==> config.mk <==
export PLATFORM = asap7
export DESIGN_NAME = dsa_cmd_fifo
export DESIGN_NICKNAME = d
export VERILOG_FILES = /design/src/rtl/dsa_cmd_fifo.sv
export SDC_FILE = /design/constraint.sdc
export NUM_CORES = 2
export LEC_CHECK = 0
export ABC_CLOCK_PERIOD_IN_PS = 466
export BUFFER_PORTS_ARGS = -buffer_cell BUFx2_ASAP7_75t_R
export CORE_UTILIZATION = 45
export CORNER = TC
export DETAILED_ROUTE_END_ITERATION = 8
export GPL_ROUTABILITY_DRIVEN = 0
export PLACE_DENSITY = 0.72
export SYNTH_ARGS = -nofsm -noshare
export SYNTH_HDL_FRONTEND = slang
export SYNTH_SLANG_ARGS = --single-unit
==> constraint.sdc <==
# times in ps, capacitances in fF
create_clock -name axi_aclk -period 466 [get_ports axi_aclk]
set_input_delay 46.6 -clock axi_aclk [delete_from_list [all_inputs] [get_ports axi_aclk]]
set_output_delay 46.6 -clock axi_aclk [all_outputs]
set_load 3 [all_outputs]
==> src/rtl/dsa_cmd_fifo.sv <==
// rtl/dsa_cmd_fifo.sv - first-word-fall-through command FIFO with sticky error flags
module dsa_cmd_fifo #(
  parameter int DSA_CMD_WIDTH = 96,
  parameter int DEPTH_LOG2    = 4,
  parameter int AF_MARGIN     = 2
) (
  input  logic                     axi_aclk,
  input  logic                     axi_aresetn,
  input  logic                     cmd_wr_en,
  input  logic [DSA_CMD_WIDTH-1:0] cmd_wr_data,
  output logic                     cmd_full,
  output logic                     cmd_almost_full,
  input  logic                     dsa_cmd_fifo_rd_en,
  output logic [DSA_CMD_WIDTH-1:0] dsa_xocc_cmd_in,
  output logic                     dsa_cmd_fifo_empty,
  output logic [DEPTH_LOG2:0]      cmd_level,
  output logic                     err_overflow,
  output logic                     err_underflow,
  input  logic                     err_clear
);

  localparam int DEPTH = 2 ** DEPTH_LOG2;
  localparam logic [DEPTH_LOG2:0]   LVL_FULL = (DEPTH_LOG2 + 1)'(DEPTH);
  localparam logic [DEPTH_LOG2:0]   LVL_AF   = (DEPTH_LOG2 + 1)'(DEPTH - AF_MARGIN);
  localparam logic [DEPTH_LOG2:0]   LVL_ONE  = (DEPTH_LOG2 + 1)'(1);
  localparam logic [DEPTH_LOG2-1:0] PTR_ONE  = DEPTH_LOG2'(1);

  logic [DSA_CMD_WIDTH-1:0] mem [DEPTH];
  logic [DEPTH_LOG2-1:0]    wr_ptr;
  logic [DEPTH_LOG2-1:0]    rd_ptr;
  logic                     push;
  logic                     pop;
  logic                     ovf_event;
  logic                     unf_event;

  // Status flags come only from the registered level, so no path from the request inputs
  assign cmd_full           = (cmd_level == LVL_FULL);
  assign cmd_almost_full    = (cmd_level >= LVL_AF);
  assign dsa_cmd_fifo_empty = (cmd_level == '0);

  // A full FIFO still accepts a push when the same cycle pops, since a slot frees up
  assign push = axi_aresetn & cmd_wr_en & (~cmd_full | dsa_cmd_fifo_rd_en);
  assign pop  = axi_aresetn & dsa_cmd_fifo_rd_en & ~dsa_cmd_fifo_empty;

  assign ovf_event = cmd_wr_en & cmd_full & ~dsa_cmd_fifo_rd_en;
  assign unf_event = dsa_cmd_fifo_rd_en & dsa_cmd_fifo_empty;

  // Head entry falls through; zero while empty so stale storage is never exposed
  assign dsa_xocc_cmd_in = dsa_cmd_fifo_empty ? '0 : mem[rd_ptr];

  // Storage is deliberately not reset; only accepted pushes write it
  always_ff @(posedge axi_aclk) begin
    if (push) mem[wr_ptr] <= cmd_wr_data;
  end

  // Pointers and occupancy
  always_ff @(posedge axi_aclk or negedge axi_aresetn) begin
    if (!axi_aresetn) begin
      wr_ptr    <= '0;
      rd_ptr    <= '0;
      cmd_level <= '0;
    end else begin
      if (push) wr_ptr <= wr_ptr + PTR_ONE;
      if (pop)  rd_ptr <= rd_ptr + PTR_ONE;
      case ({push, pop})
        2'b10:   cmd_level <= cmd_level + LVL_ONE;
        2'b01:   cmd_level <= cmd_level - LVL_ONE;
        default: cmd_level <= cmd_level;
      endcase
    end
  end

  // Sticky error flags; a new event in the clearing cycle keeps the flag set
  always_ff @(posedge axi_aclk or negedge axi_aresetn) begin
    if (!axi_aresetn) begin
      err_overflow  <= 1'b0;
      err_underflow <= 1'b0;
    end else begin
      err_overflow  <= ovf_event | (err_overflow & ~err_clear);
      err_underflow <= unf_event | (err_underflow & ~err_clear);
    end
  end

endmodule

Word level (Yosys, flattened, before mapping)
Memory sizes are Yosys's and may differ from the RTL's.
Index checks and enable logic that the tools add are counted.
{ "totals": {"in_bits": 101, "out_inout_bits": 106, "n_memories": 1, "register_bits": 15, "wordCells": 36, "ram_bits": 1536} }
{ "memory_table": {"columns": ["name", "words", "word_bits", "rd", "rd_clocked_by_memory_dff", "write_ports", "line", "text"], "rows": [
  ["mem", 16, 96, 1, 0, 1, "28", "logic [DSA_CMD_WIDTH-1:0] mem [DEPTH];"]
]} }
{ "classes": {"reduce_logical": 2, "n_mux": 4, "eq_ne": 3, "addsub": 4, "order_cmp": 1, "bitwise_logic": 16} }
{ "op_table": {"columns": ["op", "n"], "rows": [
  ["two-way mux 96 bit", 1],
  ["case mux 5 bit (2 select lines)", 1],
  ["AND 1 bit", 9],
  ["adder 4 x 1 -> 4 bit (second input constant)", 2],
  ["adder 5 x 1 -> 5 bit (second input constant)", 1],
  ["== test 5 bit (second input constant)", 1],
  [">= comparator 5 x 4 -> 1 bit (second input constant)", 1],
  ["zero test 5 bit", 1],
  ["subtractor 5 x 1 -> 5 bit (second input constant)", 1],
  ["NOT 1 bit", 4],
  ["OR 1 bit", 3],
  ["== test 2 x 1 -> 1 bit (second input constant)", 1],
  ["== test 2 bit (second input constant)", 1],
  ["two-way mux 1 bit", 2],
  ["nonzero test 2 bit", 1]
]} }

Depth between registers and ports, before layout
{ "depth": {"ltp_word": 6, "ltp_mapped": 12, "mapped_depth_nobuf": 11} }

Least setup slack after synthesis
OpenSTA, ideal clock, no wires.
{ "synth_timing": {"path_type": "register to register", "start": "register cmd_level[2]", "end": "register cmd_level[3]", "setup_time_ps": 18.9, "slack_ps": 82.0, "path_buffers": 1, "period_less_slack_ps": 384.0, "path_stages_with_launch": 13, "required_ps": 447.1, "arrival_time_ps": 365.1, "path_cell_list": "DFFASRHQNx1 > AND4x2 > BUFx6f > NAND2x2 > NAND2x1 > INVx1 > FAx1 > INVx1 > FAx1 > INVx1 > OA211x2 > OA21x2 > XNOR2x2"} }
{ "synth_between": {"elab_chain_cells": 6, "word_cells_on_any_way": 13, "cone_classes": "2 x add/sub; 3 x eq/ne; 1 x mux; 5 x bitwise; 2 x reduce/logical"} }
{ "synth_rtl": {"columns": ["item", "line", "text"], "rows": [
  ["from (decl)", "16", "output logic [DEPTH_LOG2:0] cmd_level,"],
  ["from (signal assigned)", "66", "2'b10: cmd_level <= cmd_level + LVL_ONE;"],
  ["from (signal assigned)", "67", "2'b01: cmd_level <= cmd_level - LVL_ONE;"],
  ["from (signal assigned)", "68", "default: cmd_level <= cmd_level;"],
  ["== test 5 bit", "37", "assign cmd_full = (cmd_level == LVL_FULL);"],
  ["NOT 1 bit", "42", "assign push = axi_aresetn & cmd_wr_en & (~cmd_full | dsa_cmd_fifo_rd_en);"],
  ["OR 1 bit", "42", null],
  ["AND 1 bit", "42", null],
  ["== test 2 x 1 -> 1 bit or == test 2 bit (tied branches)", "65", "case ({push, pop})"],
  ["case mux 5 bit (2 select lines) or nonzero test 2 bit (tied branches)", null, null]
]} }
Several ways; a longest one is shown, not always the timed one.
A chain may end at the register's enable or synchronous reset.

Worst setup path after layout
{ "layout_timing": {"start": "register cmd_level[1]", "end": "memory mem[1][8]"} }
{ "layout_between": {"elab_chain_cells": 6} }
{ "layout_rtl": {"columns": ["item", "line", "text"], "rows": [
  ["== test 5 bit", "37", null],
  ["NOT 1 bit", "42", null],
  ["OR 1 bit", "42", null],
  ["AND 1 bit", "42", null],
  ["two-way mux 1 bit", "53", "if (push) mem[wr_ptr] <= cmd_wr_data;"],
  ["two-way mux 1 bit (implied by the code)", "53", null],
  ["to (decl)", "28", null]
]} }
No other way between the ends.

==> summary.log <==
[die] number of top-level pins 207
[min_path] Hold/Removal Path Class input pin to flip-flop
[route] Routed WL per cell 3.06 µm
[cts] Inserted Clock Buffers 85
[worst_setup_path] critical path endpoint category flip-flop
[worst_setup_path] arrival time at the worst endpoint 702 ps
[sta] total of endpoints with negative setup slack in the final report 194
[synthesis] fraction of synthesis flops using an asynchronous set or reset pin 0.967%
[cts] clock root buffer BUFx16f_ASAP7_75t_R
[synthesis] sequential area share after synthesis 42.6%
[sta] final worst-path cycle share 132%
[route] number of nets still failing antenna checks after routing 0
[place] count of input and output buffers 206
[cts] clock insertion delay at the later pin of the skew report 102 ps
[synthesis] top_reg_cell synth DFFHQNx1_ASAP7_75t_R
[status] run status finished, violations left
[sta] setup TNS after final layout -9082 ps
[synthesis] post-synthesis cell type with the largest combined area DFFHQNx1_ASAP7_75t_R
[cts] maximum clock path buffer count 3
[sta] number of pins exceeding their max-slew limit in the final report 315
[die] die width 50.6 µm
[status] violations in the final reports max-slew violations, negative setup slack
[layout] number of antenna diodes 0
[pwr] highest ir drop seen on vdd 9250 µV
[layout] Post-layout nets 8,663
[die] Vert. Die Dim 50.6 µm
[synthesis] synthesized cell area 1060 µm²
[route] routed vias/inst 8.54
[layout] fin area 1160 µm²
[sta] post-route worst setup slack -151 ps
[synthesis] Synth warnings 1
[worst_setup_path] worst-path fanout max 124
[route] number of remaining DRC errors 0
[place] post-placement cell count 8,421
[synthesis] #FFs+latches synth 1,551
[cts] clock sink total 1,551
[synthesis] Synth Area per Inst 0.126 µm²
[layout] top library cells by usage in the layout, fill and taps aside 1,536 x DFFHQNx1_ASAP7_75t_R, 1,330 x NAND2x1_ASAP7_75t_R, 1,055 x AO21x1_ASAP7_75t_R
[pwr] P_leak 1.01 µW
[worst_setup_path] endpoint required time on the critical path 551 ps
[route] wire length after detailed routing 27,800 µm
[die] Die Outline Area 2560 µm²
[synthesis] number of different library cells in the post-synthesis netlist 36
[sta] Least-Margin Pin Slew 748 ps
[global_route] total routing usage reported by global routing 11.9%
[global_route] largest net degree at the start of global routing 194
[route] Via Count 77,562
[sta] final critical delay including setup and external delays 617 ps
[die] initial core utilization 45.3%
[synthesis] post-synthesis instance total 8,423
[pwr] power per cell area 19,600 nW/µm²
[place] post-placement cell area 1040 µm²
[global_route] first-pass GRT wire length 38,900 µm
[route] first-pass detailed-route iteration total 6
[sta] worst max-slew margin expressed relative to the limit -134%
[cts] clock input transition at the sequential cells of the worst setup and hold paths 17 ps
[die] Core ar. 2350 µm²
[synthesis] cells taking the most area after synthesis DFFHQNx1_ASAP7_75t_R 42%, NAND2x1_ASAP7_75t_R 11%, AO21x1_ASAP7_75t_R 8.7%
[worst_setup_path] Setup CP Type flip-flop to flip-flop
[worst_setup_path] sort of element at the start of the critical path flip-flop
[sta] unrepaired setup endpoints after global routing yes
[layout] signed area change from the synthesized netlist to the final layout 8.75%
[global_route] remaining global-route overflow 0
[die] number of rows in the core area 179
[cts] clock tree from TritonCTS done
[sta] final hold violation count 0
[layout] fraction of final layout cells with drive strength greater than 1 29.1%
[global_route] via count of the first global-routing pass 66,873
[cts] deepest level of the CTS H-tree 3
[sta] timing-limited maximum frequency 1620 MHz
[route] First DRT Iteration DRCs 1,641
[sta] Clock Skews 12.0 ps
[run] max-capacitance violation count 0
[place] HPWL reported at the end of detailed placement 13,000 µm
[layout] count of placed standard cells in the final layout, fillers left out 9,078
[layout] leading cell type in the layout, fill and taps excluded DFFHQNx1_ASAP7_75t_R
[synthesis] share of the synthesized area in the top cell type 42.1%
report_power, final:
group          total, µW  internal [µW]  switching [µW]
Sequential          8790           7450            1340
Clock               3610           2150            1460
Combinational      10200           5660            4580
state kept, by name, indices dropped and copies added (netlist names):
name           cells
cmd_level          5
err_overflow       1
err_underflow      1
mem             1536
rd_ptr             4
wr_ptr             4
per-layer routing:
layer	track usage [%]	wire length, µm	up-vias
M7	0	0	-
M6	0.0670	20	0
M5	1.69	560	8
M4	2.53	3560	442
M3	25.6	13900	5691
M2	28.0	9760	43049
M1	-	-	28372
worst max-delay path: stages (launching register included):
cell and delay (ps):
DFFASRHQNx1_ASAP7_75t_R 71, AND4x2_ASAP7_75t_R 31, BUFx3_ASAP7_75t_R 30, NAND2x2_ASAP7_75t_R 38
AND4x1_ASAP7_75t_R 56, BUFx24_ASAP7_75t_R 38, NOR2x1_ASAP7_75t_R 60, AO21x1_ASAP7_75t_R 35
synth_stat cells (2+ instances only):
cell                     number
AND4x1_ASAP7_75t_R          298
DFFHQNx1_ASAP7_75t_R       1536
BUFx4f_ASAP7_75t_R           36
AO32x1_ASAP7_75t_R           98
OR2x2_ASAP7_75t_R             2
OA21x2_ASAP7_75t_R          773
NOR2x2_ASAP7_75t_R            2
OR3x1_ASAP7_75t_R           297
AND2x4_ASAP7_75t_R            2
BUFx2_ASAP7_75t_R           497
NOR2x1_ASAP7_75t_R          673
BUFx3_ASAP7_75t_R           171
OA211x2_ASAP7_75t_R         673
BUFx10_ASAP7_75t_R            3
INVx1_ASAP7_75t_R           787
AO21x1_ASAP7_75t_R         1055
DFFASRHQNx1_ASAP7_75t_R      15
FAx1_ASAP7_75t_R              2
NAND2x2_ASAP7_75t_R           3
NAND2x1_ASAP7_75t_R        1355
BUFx6f_ASAP7_75t_R           80
OR4x1_ASAP7_75t_R             9
BUFx12f_ASAP7_75t_R          31
AND2x2_ASAP7_75t_R            5
XNOR2x2_ASAP7_75t_R           9
path summary, 6_finish.rpt:
check,start,to,slack (ps),depth (start not counted)
max in group asynchronous,axi_aresetn,cmd_level[1]$_DFFE_PN0P_,376,6
min reg2reg,mem[11][60]$_DFFE_PP_,mem[11][60]$_DFFE_PP_,65,2
max reg2reg,cmd_level[1]$_DFFE_PN0P_,mem[1][8]$_DFFE_PP_,-151,7
max,cmd_level[1]$_DFFE_PN0P_,mem[1][8]$_DFFE_PP_,-151,7
min in group asynchronous,axi_aresetn,wr_ptr[1]$_DFFE_PN0P_,25,5
min,cmd_wr_data[53],mem[0][53]$_DFFE_PP_,15,3
cell type report:
cell class,instances,area (µm²)
Timing Repair Buffer,848,105
Sequential cell,1551,454
Clock buffer,130,44.6
Clock inverter,27,2.64
Tie cell,15,0.656
Timing Repair inverter,6,1.12
Multi-Input combinational cell,5264,502
Fill cell,10926,1190
Tap cell,448,13.1
Inverter,789,34.8
repair_timing:
item / 4_1_cts / 5_1_grt
hold buffers: 288 / 0
endpoints found under the setup margin: 96 / 96
resized for setup: 238 / 222
pin swaps: 24 / 93
setup buffers: 24 / 74
endpoints found under the hold margin: 1553 / 0
cloned: 65 / 54
through the flow:
stage | util [%] | total power (µW) | hold slack (ps) | setup WS (ps)
2_1_floorplan | - | 16700 | 25.4 | 82.0
4_1_cts | 48.2 | 22000 | 0.0757 | -34.4
3_3_place_gp | 44.3 | 17800 | 53.4 | 49.6
6_report | 49.3 | 22600 | 14.9 | -151
5_1_grt | 49.3 | 23200 | 8.06 | -152
3_5_place_dp | 44.3 | 17900 | 53.3 | 52.5
cells by family (layout without fill, tap and decap cells):
family,count (synthesis),count (layout),synth area share [%]
and+or+nand+nor,2651,2651,22.3
AOI/OAI and AO/OA,2601,2601,24.6
buffers and inverters,1607,1800,10.4
DFF,1551,1551,42.6
xor gates and xnor gates,10,10,0.151
adders and majority gates,2,2,0.0383
other,1,15,0.00411
No activity file was read; power rests on OpenSTA's default activity.
